**src/rtl/rst_seq_sys.sv**
```systemverilog
// rst_seq_sys: sequences debug, peripheral and core reset releases from one raw system reset;
// software requests re-sequence peripheral and core only, leaving the debug domain up.
module rst_seq_sys #(
    parameter int SYNC_STAGES = 2,
    parameter int HOLD_CYCLES = 16,
    parameter int CORE_DELAY  = 4
) (
    input  logic clk_sys,
    input  logic rst_sys_n,
    input  logic sw_rst_req_i,
    output logic rst_dbg_n_o,
    output logic rst_periph_n_o,
    output logic rst_core_n_o,
    output logic rst_done_o,
    output logic rst_cause_o
);
    localparam logic [2:0] S_RESET = 3'd0;
    localparam logic [2:0] S_HOLD  = 3'd1;
    localparam logic [2:0] S_DELAY = 3'd2;
    localparam logic [2:0] S_RUN   = 3'd3;
    localparam logic [2:0] S_SWRST = 3'd4;
    localparam logic [15:0] HOLD_LD = 16'(HOLD_CYCLES - 1);
    localparam logic [15:0] SW_LD   = 16'(HOLD_CYCLES > 1 ? HOLD_CYCLES - 2 : 0);
    localparam logic [15:0] CORE_LD = 16'(CORE_DELAY > 0 ? CORE_DELAY - 1 : 0);

    logic [SYNC_STAGES-1:0] sync;
    logic [2:0]             state;
    logic [15:0]            cnt;
    logic                   sw_hit;
    logic                   rel_p;

    assign rst_dbg_n_o = sync[SYNC_STAGES-1];
    assign sw_hit = sw_rst_req_i && (state == S_HOLD || state == S_DELAY || state == S_RUN);
    // SWRST skips HOLD entirely when a single hold cycle is already spent in SWRST itself
    assign rel_p = !sw_rst_req_i &&
                   ((state == S_HOLD && cnt == '0) || (state == S_SWRST && HOLD_CYCLES == 1));

    always_ff @(posedge clk_sys or negedge rst_sys_n) begin
        if (!rst_sys_n) begin
            sync           <= '0;
            state          <= S_RESET;
            cnt            <= '0;
            rst_periph_n_o <= 1'b0;
            rst_core_n_o   <= 1'b0;
            rst_done_o     <= 1'b0;
            rst_cause_o    <= 1'b0;
        end else begin
            sync <= {sync[SYNC_STAGES-2:0], 1'b1};
            if (sw_hit) begin
                state          <= S_SWRST;
                rst_periph_n_o <= 1'b0;
                rst_core_n_o   <= 1'b0;
                rst_done_o     <= 1'b0;
                rst_cause_o    <= 1'b1;
            end else if (rel_p) begin
                rst_periph_n_o <= 1'b1;
                if (CORE_DELAY == 0) begin
                    rst_core_n_o <= 1'b1;
                    rst_done_o   <= 1'b1;
                    state        <= S_RUN;
                end else begin
                    cnt   <= CORE_LD;
                    state <= S_DELAY;
                end
            end else if (state == S_RESET) begin
                // look one stage early so HOLD starts on the edge the debug reset releases
                if (sync[SYNC_STAGES-2]) begin
                    state <= S_HOLD;
                    cnt   <= HOLD_LD;
                end
            end else if (state == S_HOLD || state == S_DELAY) begin
                if (cnt != '0) begin
                    cnt <= cnt - 16'd1;
                end else begin
                    rst_core_n_o <= 1'b1;
                    rst_done_o   <= 1'b1;
                    state        <= S_RUN;
                end
            end else if (state == S_SWRST) begin
                if (!sw_rst_req_i) begin
                    cnt   <= SW_LD;
                    state <= S_HOLD;
                end
            end else if (state != S_RUN) begin
                state <= S_RESET;
            end
        end
    end
endmodule

```
**config.mk**
```make
export PLATFORM = ihp-sg13g2
export DESIGN_NAME = rst_seq_sys
export DESIGN_NICKNAME = d
export VERILOG_FILES = /design/src/rtl/rst_seq_sys.sv
export SDC_FILE = /design/constraint.sdc
export NUM_CORES = 1
export LEC_CHECK = 0
export ABC_AREA = 1
export BUFFER_PORTS_ARGS = -buffer_cell sg13g2_buf_1
export CAP_MARGIN = 5
export CORE_UTILIZATION = 60
export CTS_CLUSTER_DIAMETER = 80
export DETAILED_ROUTE_END_ITERATION = 16
export GPL_TIMING_DRIVEN = 0
export PLACE_DENSITY = 0.81
export SYNTH_ARGS = -nofsm -noshare
export SYNTH_HDL_FRONTEND = slang
export SYNTH_SLANG_ARGS = --single-unit
export TNS_END_PERCENT = 5
```
**constraint.sdc**
```tcl
create_clock -name clk_sys -period 2.39 [get_ports clk_sys]
set_input_delay 0.3585 -clock clk_sys [delete_from_list [all_inputs] [get_ports clk_sys]]
set_output_delay 0.3585 -clock clk_sys [all_outputs]
set_load 0.1 [all_outputs]
```
==> run summary, run 1 <==
finished layout cell area -> 2830 um2
final wirelength -> 4570 um
library cell with the highest instance count after synthesis -> nand2_1
Layout Nets -> 215
ranking of synthesized cells by area -> dfrbpq_1 (45%), nand2_2 (9.2%), nand2_1 (8.1%), nand3_1 (7.7%), nor2_1 (4.7%)
n_taps -> 0
Clock Skew -> 5.29 ps
area fraction of the dominant cell type after synthesis -> 0.452
Min Clock Period, post-route -> 2250 ps
hold-critical path endpoint -> sync[1]
routed length on Metal3 -> 1780 um
number of maximum-capacitance violations -> 0
Highest Clock Rate -> 0.443 GHz
Area Growth Syn to Fin -> 8.72%
initial DRC count -> 76
aggregate global routing overflow -> 0
global placer's final weighted congestion -> 0.472
critical path required time -> 2490 ps
clock latency at the later pin of the worst-skew pair -> 200 ps
register clock-pin slew on the reported worst setup and hold paths -> 70 ps
#FFs+latches synth -> 24
Horiz. Die Dim -> 101 um
length of routed Metal4 wiring -> 430 um
number of standard-cell rows in the floorplan -> 17
number of nets produced by synthesis -> 186
cell depth of the worst flop-to-flop path -> 17
Total Routing Usage GR -> 0.0676
most common library cells after synthesis -> nand2_1 (29), dfrbpq_1 (24), nand2_2 (22), nand3_1 (22)
vias after detailed routing -> 1,286
class of the tightest hold or removal check -> flop to flop
wire length on Metal2 -> 2360 um
worst slew slack as a fraction of its limit -> 0.830
TritonCTS clock tree -> built
nature of the critical path startpoint -> flop
post-layout total power -> 1.76 mW
synthesized area -> 2600 um2
vertical die dimension -> 101 um
mean number of vias per cell -> 6.12
max-fanout violation count -> 0
worst-case hold slack -> 221 ps
wire length of the first global-routing pass -> 7630 um
register area share after synthesis -> 0.452
filler cell count -> 218
final hold vios -> 0
Antenna Cells -> 0
worst setup slack after layout -> 135 ps
detail-routed net length per standard cell -> 21.8 um
post-place setup slack -> -146 ps
total of buffers placed on input and output ports -> 7
setup_tns -> 0 ps
count of synthesis-stage warnings from yosys -> 1
CP Max Fanout -> 8
biggest area consumer among synthesized cells -> dfrbpq_1
leakage power -> 97.0 nW
path type of the worst setup path -> flop to flop
CTS H-Tree Depth -> 2
maximum number of pins on one net before global-route repair -> 9
Initial Utilization -> 0.620
setup violators final -> 0
# IOs -> 8
result of the run -> completed
clock root buffer master -> buf_2
number of sinks driven by the clock tree -> 24
post-synthesis instance total -> 183
instance area after placement -> 2720 um2
beginning of the worst register-to-register path -> cnt[0]
clock buffer count from CTS -> 5
initial antenna violation count -> 0
critical path endpoint category -> flop
Die Outline Area -> 10,200 um2
transition at the pin with the smallest max-transition slack -> 427 ps
number of unique standard cell types used by synthesis -> 25
fin crit share -> 0.943
maximum buffer depth of the clock tree -> 2
peak supply drop -> 7430 uV
remaining antenna violation count after routing -> 0
layout cell share with drive strength beyond 1 -> 0.186
core footprint -> 4190 um2
final routed DRC violation total -> 0
power density over the cells -> 623 nW/um2
utilization of the core after routing -> 0.674
number of cells in the design after placement -> 199
endpoint of the lowest-slack register-to-register path -> cnt[9]
critical hold path startpoint -> sync[0]
Crit path arrival time -> 2350 ps
number of max-slew violations in the final report -> 0
Synth Flop Type -> dfrbpq_1
quantity of hold-fixing buffers added after cts -> 0
Detailed Place HPWL -> 3270 um
DRT Pass-1 Iters -> 4
mean area per synthesized cell -> 14.2 um2
post-route insts no fill -> 210
number of global-route vias before repair -> 1,286
worst setup slack for register-to-register paths -> 140 ps
number of cells on the worst hold path -> 0
[critical path, stage by stage, from the launching register on]
cell	delay, ps
dfrbpq_1	230
nor2_2	120
nand4_1	120
buf_2	120
nor3_2	150
nand3_1	110
buf_4	110
nor3_2	110
nand3_1	150
nor2_2	80
nand2b_2	60
nand2_2	60
buf_1	170
nand2_2	170
buf_8	130
buf_2	140
nand2_2	50
nand2_2	50
[logic make-up (layout without fill, tap and decap cells)]
kind of cell | after synthesis | count (layout) | synth area share
xor+xnor | 7 | 7 | 0.0391
simple gates | 118 | 118 | 0.409
other cells | 1 | 1 | 0.00279
compound gates | 11 | 11 | 0.0397
flops | 24 | 24 | 0.452
buf+inv | 22 | 49 | 0.0572
[layout by cell type (no fill, tap or decap), drive strengths merged, types with 2 or more instances in the layout]
cell type / instances
nand2: 51
buf: 32
dfrbpq: 24
nand3: 22
nor2: 19
inv: 17
nor3: 8
nor2b: 6
nand4: 5
a21oi: 5
o21ai: 5
xnor2: 5
nand2b: 4
xor2: 2
[how the worst max path moves through the flow]
stage            from  endpoint  slack [ps]  cells after the start
2_1_floorplan  cnt[0]    cnt[9]         550                     13
3_3_place_gp   cnt[0]    cnt[5]         270                     13
3_5_place_dp   cnt[0]    cnt[3]        -150                     15
4_1_cts        cnt[0]    cnt[3]          70                     15
5_1_grt        cnt[0]   cnt[15]         -50                     17
6_report       cnt[0]    cnt[9]         140                     17
[cell type report]
cell class	instances	area (um2)	share of cell area
Buffer	5	56.2	0.0199
Clock buffer	5	45.4	0.0160
Inverter	17	92.5	0.0327
Multi-Input combinational cell	136	1280	0.453
Sequential cell	24	1180	0.416
Tie cell	1	7.26	0.00257
Timing Repair Buffer	22	171	0.0603
[flip-flops by register name (all words and copies together), names as in the netlist]
name,cells
rst_cause_o,1
sync,2
cnt,16
state,3
rst_periph_n_o,1
rst_done_o,1
[timing repair]
action,in CTS,in global routing
setup endpoints to repair,9,11
setup buffers,4,2
pin swaps,3,2
gates resized for setup,1,1
[report_power, final]
part	internal [mW]	total, mW	switching, mW
clock	0.0420	0.125	0.0826
combinational	0.288	0.809	0.520
sequential	0.736	0.828	0.0919
[per-layer routing]
metal   global-route usage  share of wire
Metal2               0.190           0.52
Metal3              0.0899           0.39
Metal4             0.00571          0.094
Metal5                   0              0
Note: power is estimated with default switching activity, not from simulation.
==> inputs of run 2 (changes only) <==
--- a/config.mk
+++ b/config.mk
@@ -6,7 +6,7 @@
 export NUM_CORES = 1
 export LEC_CHECK = 0
 export ABC_AREA = 1
-export BUFFER_PORTS_ARGS = -buffer_cell sg13g2_buf_1
+export BUFFER_PORTS_ARGS = -buffer_cell sg13g2_buf_2
 export CAP_MARGIN = 5
 export CORE_UTILIZATION = 60
 export CTS_CLUSTER_DIAMETER = 80
==> constraint.sdc (replaced) <==
create_clock -name clk_sys -period 2.39 [get_ports clk_sys]
set_input_delay 0.3585 -clock clk_sys [delete_from_list [all_inputs] [get_ports clk_sys]]
set_output_delay 0.3585 -clock clk_sys [all_outputs]
set_load 0.02 [all_outputs]
==> run 2 against run 1 <==
Against the previous run: clock power hardly changed; sequential share of layout area is 0.47 points lower; final cell count is 1.9% higher; setup slack better by 47 ps; routed wire length is 6.3% lower; clock-buffer cell count stayed put; via count is 2.3% higher; total power is 3.6% lower; largest cell class unchanged; largest power group unchanged.
==> run summary, run 2 (synthesized netlist as in run 1, its figures left out) <==
number of max-slew violations in the final report -> 0 (unchanged)
aggregate global routing overflow -> 0 (unchanged)
global placer's final weighted congestion -> 0.472 (-0.11%)
result of the run -> completed
Initial Utilization -> 0.620 (unchanged)
maximum number of pins on one net before global-route repair -> 9 (unchanged)
clock root buffer master -> buf_2
TritonCTS clock tree -> built
cell depth of the worst flop-to-flop path -> 14 (-3)
Layout Nets -> 219 (+1.9%)
initial DRC count -> 78 (+2.6%)
DRT Pass-1 Iters -> 4 (unchanged)
most common cell after layout, fill and taps aside -> nand2_1
cells traversed along the worst timing path -> nor2_2, nand4_1, nor3_2, nand3_1, nor3_2, nand3_1, nor2_2, nand2b_2, nand2_2, buf_1, buf_2, buf_1, nand3_1, nand2_2
initial antenna violation count -> 0 (unchanged)
routed length on Metal3 -> 1720 um (-3.2%)
max-fanout violation count -> 0 (unchanged)
number of global-route vias before repair -> 1,291 (+0.39%)
register clock-pin slew on the reported worst setup and hold paths -> 70 ps (about the same)
final wirelength -> 4280 um (-6.3%)
instance area after placement -> 2730 um2 (+0.47%)
Min Clock Period, post-route -> 2210 ps (-46.5 ps)
worst setup slack after layout -> 182 ps (+46.5 ps)
beginning of the worst register-to-register path -> cnt[0]
Highest Clock Rate -> 0.453 GHz (+2.1%)
post-place setup slack -> -197 ps (-51.8 ps)
nature of the critical path startpoint -> flop
leakage power -> 95.7 nW (-1.4%)
critical path required time -> 2470 ps (-20 ps)
worst setup path start -> cnt[0]
mean number of vias per cell -> 6.14 (+0.34%)
total of buffers placed on input and output ports -> 7 (unchanged)
remaining antenna violation count after routing -> 0 (unchanged)
final hold vios -> 0 (unchanged)
wire length of the first global-routing pass -> 7370 um (-3.4%)
Max Used Layer -> Metal4
filler cell count -> 214 (-1.8%)
# IOs -> 8 (unchanged)
register ranked first by flip-flop count -> cnt
Die Outline Area -> 10,200 um2 (unchanged)
Antenna Cells -> 0 (unchanged)
Critical Path Most Common Cell -> nand3_1
setup violators final -> 0 (unchanged)
peak supply drop -> 5860 uV (-21%)
worst-case hold slack -> 224 ps (+2.93 ps)
Detailed Place HPWL -> 3170 um (-3.0%)
Horiz. Die Dim -> 101 um (unchanged)
path type of the worst setup path -> flop to flop
wire length on Metal2 -> 2270 um (-3.9%)
utilization of the core after routing -> 0.682 (+0.00778)
number of cells in the design after placement -> 199 (unchanged)
Largest regs -> cnt: 16 flops, state: 3 flops, sync: 2 flops
detail-routed net length per standard cell -> 20.0 um (-8.1%)
number of standard-cell rows in the floorplan -> 17 (unchanged)
final routed DRC violation total -> 0 (unchanged)
clock buffer count from CTS -> 5 (unchanged)
power density over the cells -> 594 nW/um2 (-4.7%)
Clock Skew -> 6.25 ps (+0.965 ps)
fin crit share -> 0.924 (-0.0195)
class of the tightest hold or removal check -> flop to flop
family with the most delay on the worst path -> simple AND/OR/NAND/NOR gates
number of gates on the worst path with buffers counted -> 14 (-3)
number of buffer and inverter instances along the worst setup path -> 3 (-2)
CP Max Fanout -> 8 (unchanged)
length of routed Metal4 wiring -> 290 um (-33%)
transition at the pin with the smallest max-transition slack -> 388 ps (-39.4 ps)
critical hold path startpoint -> sync[0]
vertical die dimension -> 101 um (unchanged)
number of cells on the worst hold path -> 0 (unchanged)
CTS H-Tree Depth -> 2 (unchanged)
flip-flop count of the largest register, all copies and words added -> 16 (unchanged)
worst stage delay on the critical path -> 230 ps (about the same)
quantity of hold-fixing buffers added after cts -> 0 (unchanged)
worst slew slack as a fraction of its limit -> 0.845 (+0.0157)
n_taps -> 0 (unchanged)
core footprint -> 4190 um2 (unchanged)
worst-path cell with the longest stage delay -> dfrbpq_1
layout cell share with drive strength beyond 1 -> 0.206 (+0.0199)
vias after detailed routing -> 1,315 (+2.3%)
clock latency at the later pin of the worst-skew pair -> 200 ps (about the same)
maximum buffer depth of the clock tree -> 2 (unchanged)
most frequent cells in the layout -> nand2_1 (29), dfrbpq_1 (24), nand3_1 (22), nand2_2 (22), buf_1 (20)
Crit path arrival time -> 2290 ps (-60 ps)
Area Growth Syn to Fin -> 9.97%
post-route insts no fill -> 214 (+1.9%)
number of maximum-capacitance violations -> 0 (unchanged)
Total Routing Usage GR -> 0.0635 (-0.00403)
number of sinks driven by the clock tree -> 24 (unchanged)
finished layout cell area -> 2860 um2 (+1.2%)
critical path endpoint category -> flop
## run 2: cell count changes in the layout (fill, tap and decap cells not counted)
cell / before / now
buf_1: 21 / 20
buf_2: 9 / 15
buf_4: 1 / 0
## run 2: path summary, 6_finish.rpt
path | slack [ps] | endpoint
worst max-delay path | 180 | cnt[0]
worst min-delay path | 220 | sync[1]
worst max register to register | 180 | cnt[0]
worst min register to register | 220 | sync[1]
max in group asynchronous | 1570 | cnt[12]
min in group asynchronous | 500 | cnt[8]
## run 2: report_power, final
group | internal (mW) | switching [mW]
Sequential | 0.736 | 0.0891
Clock | 0.0420 | 0.0800
Combinational | 0.300 | 0.451
## run 2: metal layers
layer | global-route usage | vias up
Metal3 | 0.0906 | 60
Metal5 | 0 | -
Metal1 | - | 670
Metal4 | 0.00666 | 0
Metal2 | 0.169 | 585
## run 2: repair_timing
action | CTS | global route
setup endpoints to repair | 9 | 9
gates resized for setup | 1 | 1
pin swaps | 3 | 1
setup buffers | 5 | 5
## run 2: through the flow
| step | TNS [ps] | power (mW) |
|---|---|---|
| 2_1_floorplan | 0 | 1.36 |
| 3_3_place_gp | 0 | 1.49 |
| 3_5_place_dp | -1550 | 1.54 |
| 4_1_cts | 0 | 1.68 |
| 5_1_grt | -13.6 | 1.81 |
| 6_report | 0 | 1.70 |
## run 2: layout make-up
cell class | count | area [um2] | share of cell area
Timing Repair Buffer | 26 | 203 | 0.0710
Inverter | 17 | 92.5 | 0.0323
Tie cell | 1 | 7.26 | 0.00254
Buffer | 5 | 56.2 | 0.0197
Multi-Input combinational cell | 136 | 1280 | 0.448
Clock buffer | 5 | 45.4 | 0.0159
Sequential cell | 24 | 1180 | 0.411
==> inputs of run 3 (changes only) <==
--- a/config.mk
+++ b/config.mk
@@ -6,11 +6,11 @@
 export NUM_CORES = 1
 export LEC_CHECK = 0
 export ABC_AREA = 1
-export BUFFER_PORTS_ARGS = -buffer_cell sg13g2_buf_2
 export CAP_MARGIN = 5
-export CORE_UTILIZATION = 60
+export CORE_UTILIZATION = 62
 export CTS_CLUSTER_DIAMETER = 80
 export DETAILED_ROUTE_END_ITERATION = 16
+export DONT_BUFFER_PORTS = 1
 export GPL_TIMING_DRIVEN = 0
 export PLACE_DENSITY = 0.81
 export SYNTH_ARGS = -nofsm -noshare
==> run 3 against run 2 <==
Against the previous run: die area fell by 2.1%; sequential share of layout area rose by 0.44 points; hold slack worse by 8.2 ps; total power up 1.2%; routed wire length up 7.5%; via count decreased by 1.6%; clock power barely moved; critical path depth up 8; critical endpoint is now cnt[9]; global-route usage up 0.20 points.
==> run summary, run 3 (synthesized netlist as in run 1, its figures left out) <==
result of the run -> completed
worst slew slack as a fraction of its limit -> 0.832 (-0.0135)
transition at the pin with the smallest max-transition slack -> 422 ps (+33.9 ps)
Initial Utilization -> 0.669 (+0.0486)
Highest Clock Rate -> 0.442 GHz (-2.3%)
Critical Path Most Common Cell -> buf_1
CTS H-Tree Depth -> 2 (unchanged)
filler cell count -> 176 (-18%)
number of global-route vias before repair -> 1,240 (-4.0%)
routed length on Metal3 -> 1770 um (+2.8%)
number of sinks driven by the clock tree -> 24 (unchanged)
max-fanout violation count -> 0 (unchanged)
worst-case hold slack -> 216 ps (-8.17 ps)
Crit path arrival time -> 2350 ps (+60 ps)
n_taps -> 0 (unchanged)
clock root buffer master -> buf_2
nature of the critical path startpoint -> flop
Antenna Cells -> 0 (unchanged)
Clock Skew -> 10.7 ps (+4.43 ps)
clock buffer count from CTS -> 5 (unchanged)
maximum buffer depth of the clock tree -> 2 (unchanged)
clock latency at the later pin of the worst-skew pair -> 210 ps (about the same)
path type of the worst setup path -> flop to flop
maximum number of pins on one net before global-route repair -> 25 (+16)
setup violators final -> 0 (unchanged)
class of the tightest hold or removal check -> flop to flop
Die Outline Area -> 9960 um2 (-2.1%)
initial DRC count -> 92 (+18%)
number of maximum-capacitance violations -> 0 (unchanged)
final wirelength -> 4600 um (+7.5%)
most frequent cells in the layout -> nand2_1 (29), buf_1 (24), nand3_1 (22), nand2_2 (22), dfrbpq_1 (22)
worst-path cell with the longest stage delay -> dfrbpq_2
utilization of the core after routing -> 0.730 (+0.0479)
critical path endpoint category -> flop
peak supply drop -> 4540 uV (-22%)
wire length of the first global-routing pass -> 7100 um (-3.7%)
leakage power -> 82.1 nW (-14%)
fin crit share -> 0.946 (+0.0221)
number of buffer and inverter instances along the worst setup path -> 14 (+11)
register ranked first by flip-flop count -> cnt
Total Routing Usage GR -> 0.0656 (+0.00205)
Detailed Place HPWL -> 3150 um (-0.63%)
final routed DRC violation total -> 0 (unchanged)
hold-critical path endpoint -> sync[1]
endpoint of the lowest-slack register-to-register path -> cnt[9]
Layout Nets -> 217 (-0.91%)
number of standard-cell rows in the floorplan -> 16 (-1)
initial antenna violation count -> 0 (unchanged)
remaining antenna violation count after routing -> 0 (unchanged)
detail-routed net length per standard cell -> 21.7 um (+8.5%)
beginning of the worst register-to-register path -> cnt[0]
flip-flop count of the largest register, all copies and words added -> 16 (unchanged)
CP Max Fanout -> 4 (-4)
worst stage delay on the critical path -> 220 ps (about the same)
Min Clock Period, post-route -> 2260 ps (+52.8 ps)
number of cells on the worst hold path -> 0 (unchanged)
layout cell share with drive strength beyond 1 -> 0.189 (-0.0169)
vertical die dimension -> 99.8 um (-1.1%)
aggregate global routing overflow -> 0 (unchanged)
total of buffers placed on input and output ports -> 0 (-7)
critical path required time -> 2480 ps (about the same)
length of routed Metal4 wiring -> 286 um (-1.4%)
final hold vios -> 0 (unchanged)
core footprint -> 3890 um2 (-7.3%)
cell depth of the worst flop-to-flop path -> 22 (+8)
cells traversed along the worst timing path -> nor2_2, nand4_1, nor3_2, nand3_1, buf_1, buf_1, buf_1, buf_1, buf_1, buf_1, buf_1, buf_1, buf_1, buf_1, buf_1, buf_1, buf_1, buf_1, xor2_1, nor2_1, nand3_1, nand2_2
critical hold path startpoint -> sync[0]
DRT Pass-1 Iters -> 4 (unchanged)
post-layout total power -> 1.72 mW (+1.2%)
most common cell after layout, fill and taps aside -> nand2_1
# IOs -> 8 (unchanged)
number of max-slew violations in the final report -> 0 (unchanged)
power density over the cells -> 606 nW/um2 (+2.0%)
Horiz. Die Dim -> 99.8 um (-1.1%)
wire length on Metal2 -> 2540 um (+12%)
TritonCTS clock tree -> built
global placer's final weighted congestion -> 0.444 (-5.9%)
Largest regs -> cnt: 16 flops, state: 3 flops, sync: 2 flops
vias after detailed routing -> 1,294 (-1.6%)
worst setup slack for register-to-register paths -> 130 ps (-50 ps)
register clock-pin slew on the reported worst setup and hold paths -> 70 ps (about the same)
mean number of vias per cell -> 6.10 (-0.67%)
family with the most delay on the worst path -> buffers and inverters
Area Growth Syn to Fin -> 9.14%
## run 3: changes by cell type in the layout (fill, tap and decap cells not counted)
cell,change
buf_1,+4
buf_2,-6
dfrbpq_1,-2
dfrbpq_2,+2
## run 3: area by class of cell
type                            instances  area [um2]  share of cell area
Timing Repair Buffer                   24         178              0.0626
Buffer                                  5        56.2              0.0198
Tie cell                                1        7.26             0.00256
Inverter                               17        92.5              0.0326
Clock buffer                            5        45.4              0.0160
Multi-Input combinational cell        136        1280               0.451
Sequential cell                        24        1180               0.415
## run 3: how the worst max path moves through the flow
stage / startpoint / end / cells after the start
after floorplan: cnt[0] / cnt[9] / 13
after global placement: cnt[0] / state[1] / 12
after detailed placement: cnt[0] / cnt[9] / 15
after CTS: cnt[0] / cnt[6] / 15
after global routing: cnt[0] / cnt[10] / 23
final: cnt[0] / cnt[9] / 22
## run 3: report_power, final
part / internal, mW / switching, mW
clock: 0.0419 / 0.0795
combinational: 0.297 / 0.459
sequential: 0.740 / 0.101
## run 3: timing repair
action | CTS | global route
resized for setup | 0 | 5
gates cloned | 0 | 0
endpoints found under the hold margin | 0 | 0
hold buffers | 0 | 0
pin swaps | 2 | 4
setup buffers | 3 | 16
endpoints found under the setup margin | 9 | 9
## run 3: layer usage
| metal | up-vias | share of wire | global-route usage |
|---|---|---|---|
| Metal1 | 666 | - | - |
| Metal2 | 581 | 0.55 | 0.176 |
| Metal3 | 47 | 0.39 | 0.0950 |
| Metal4 | 0 | 0.062 | 0.00150 |
| Metal5 | - | 0 | 0 |
## run 3: through the flow
stage,std cells,setup WS (ps),TNS (ps),instance area (um2)
finish,212,129,0,2840
global route,212,-70.0,-140,2840
CTS,196,15.1,0,2710
detailed placement,188,-212,-1650,2640
global placement,183,259,0,2600
floorplan,183,554,0,2600
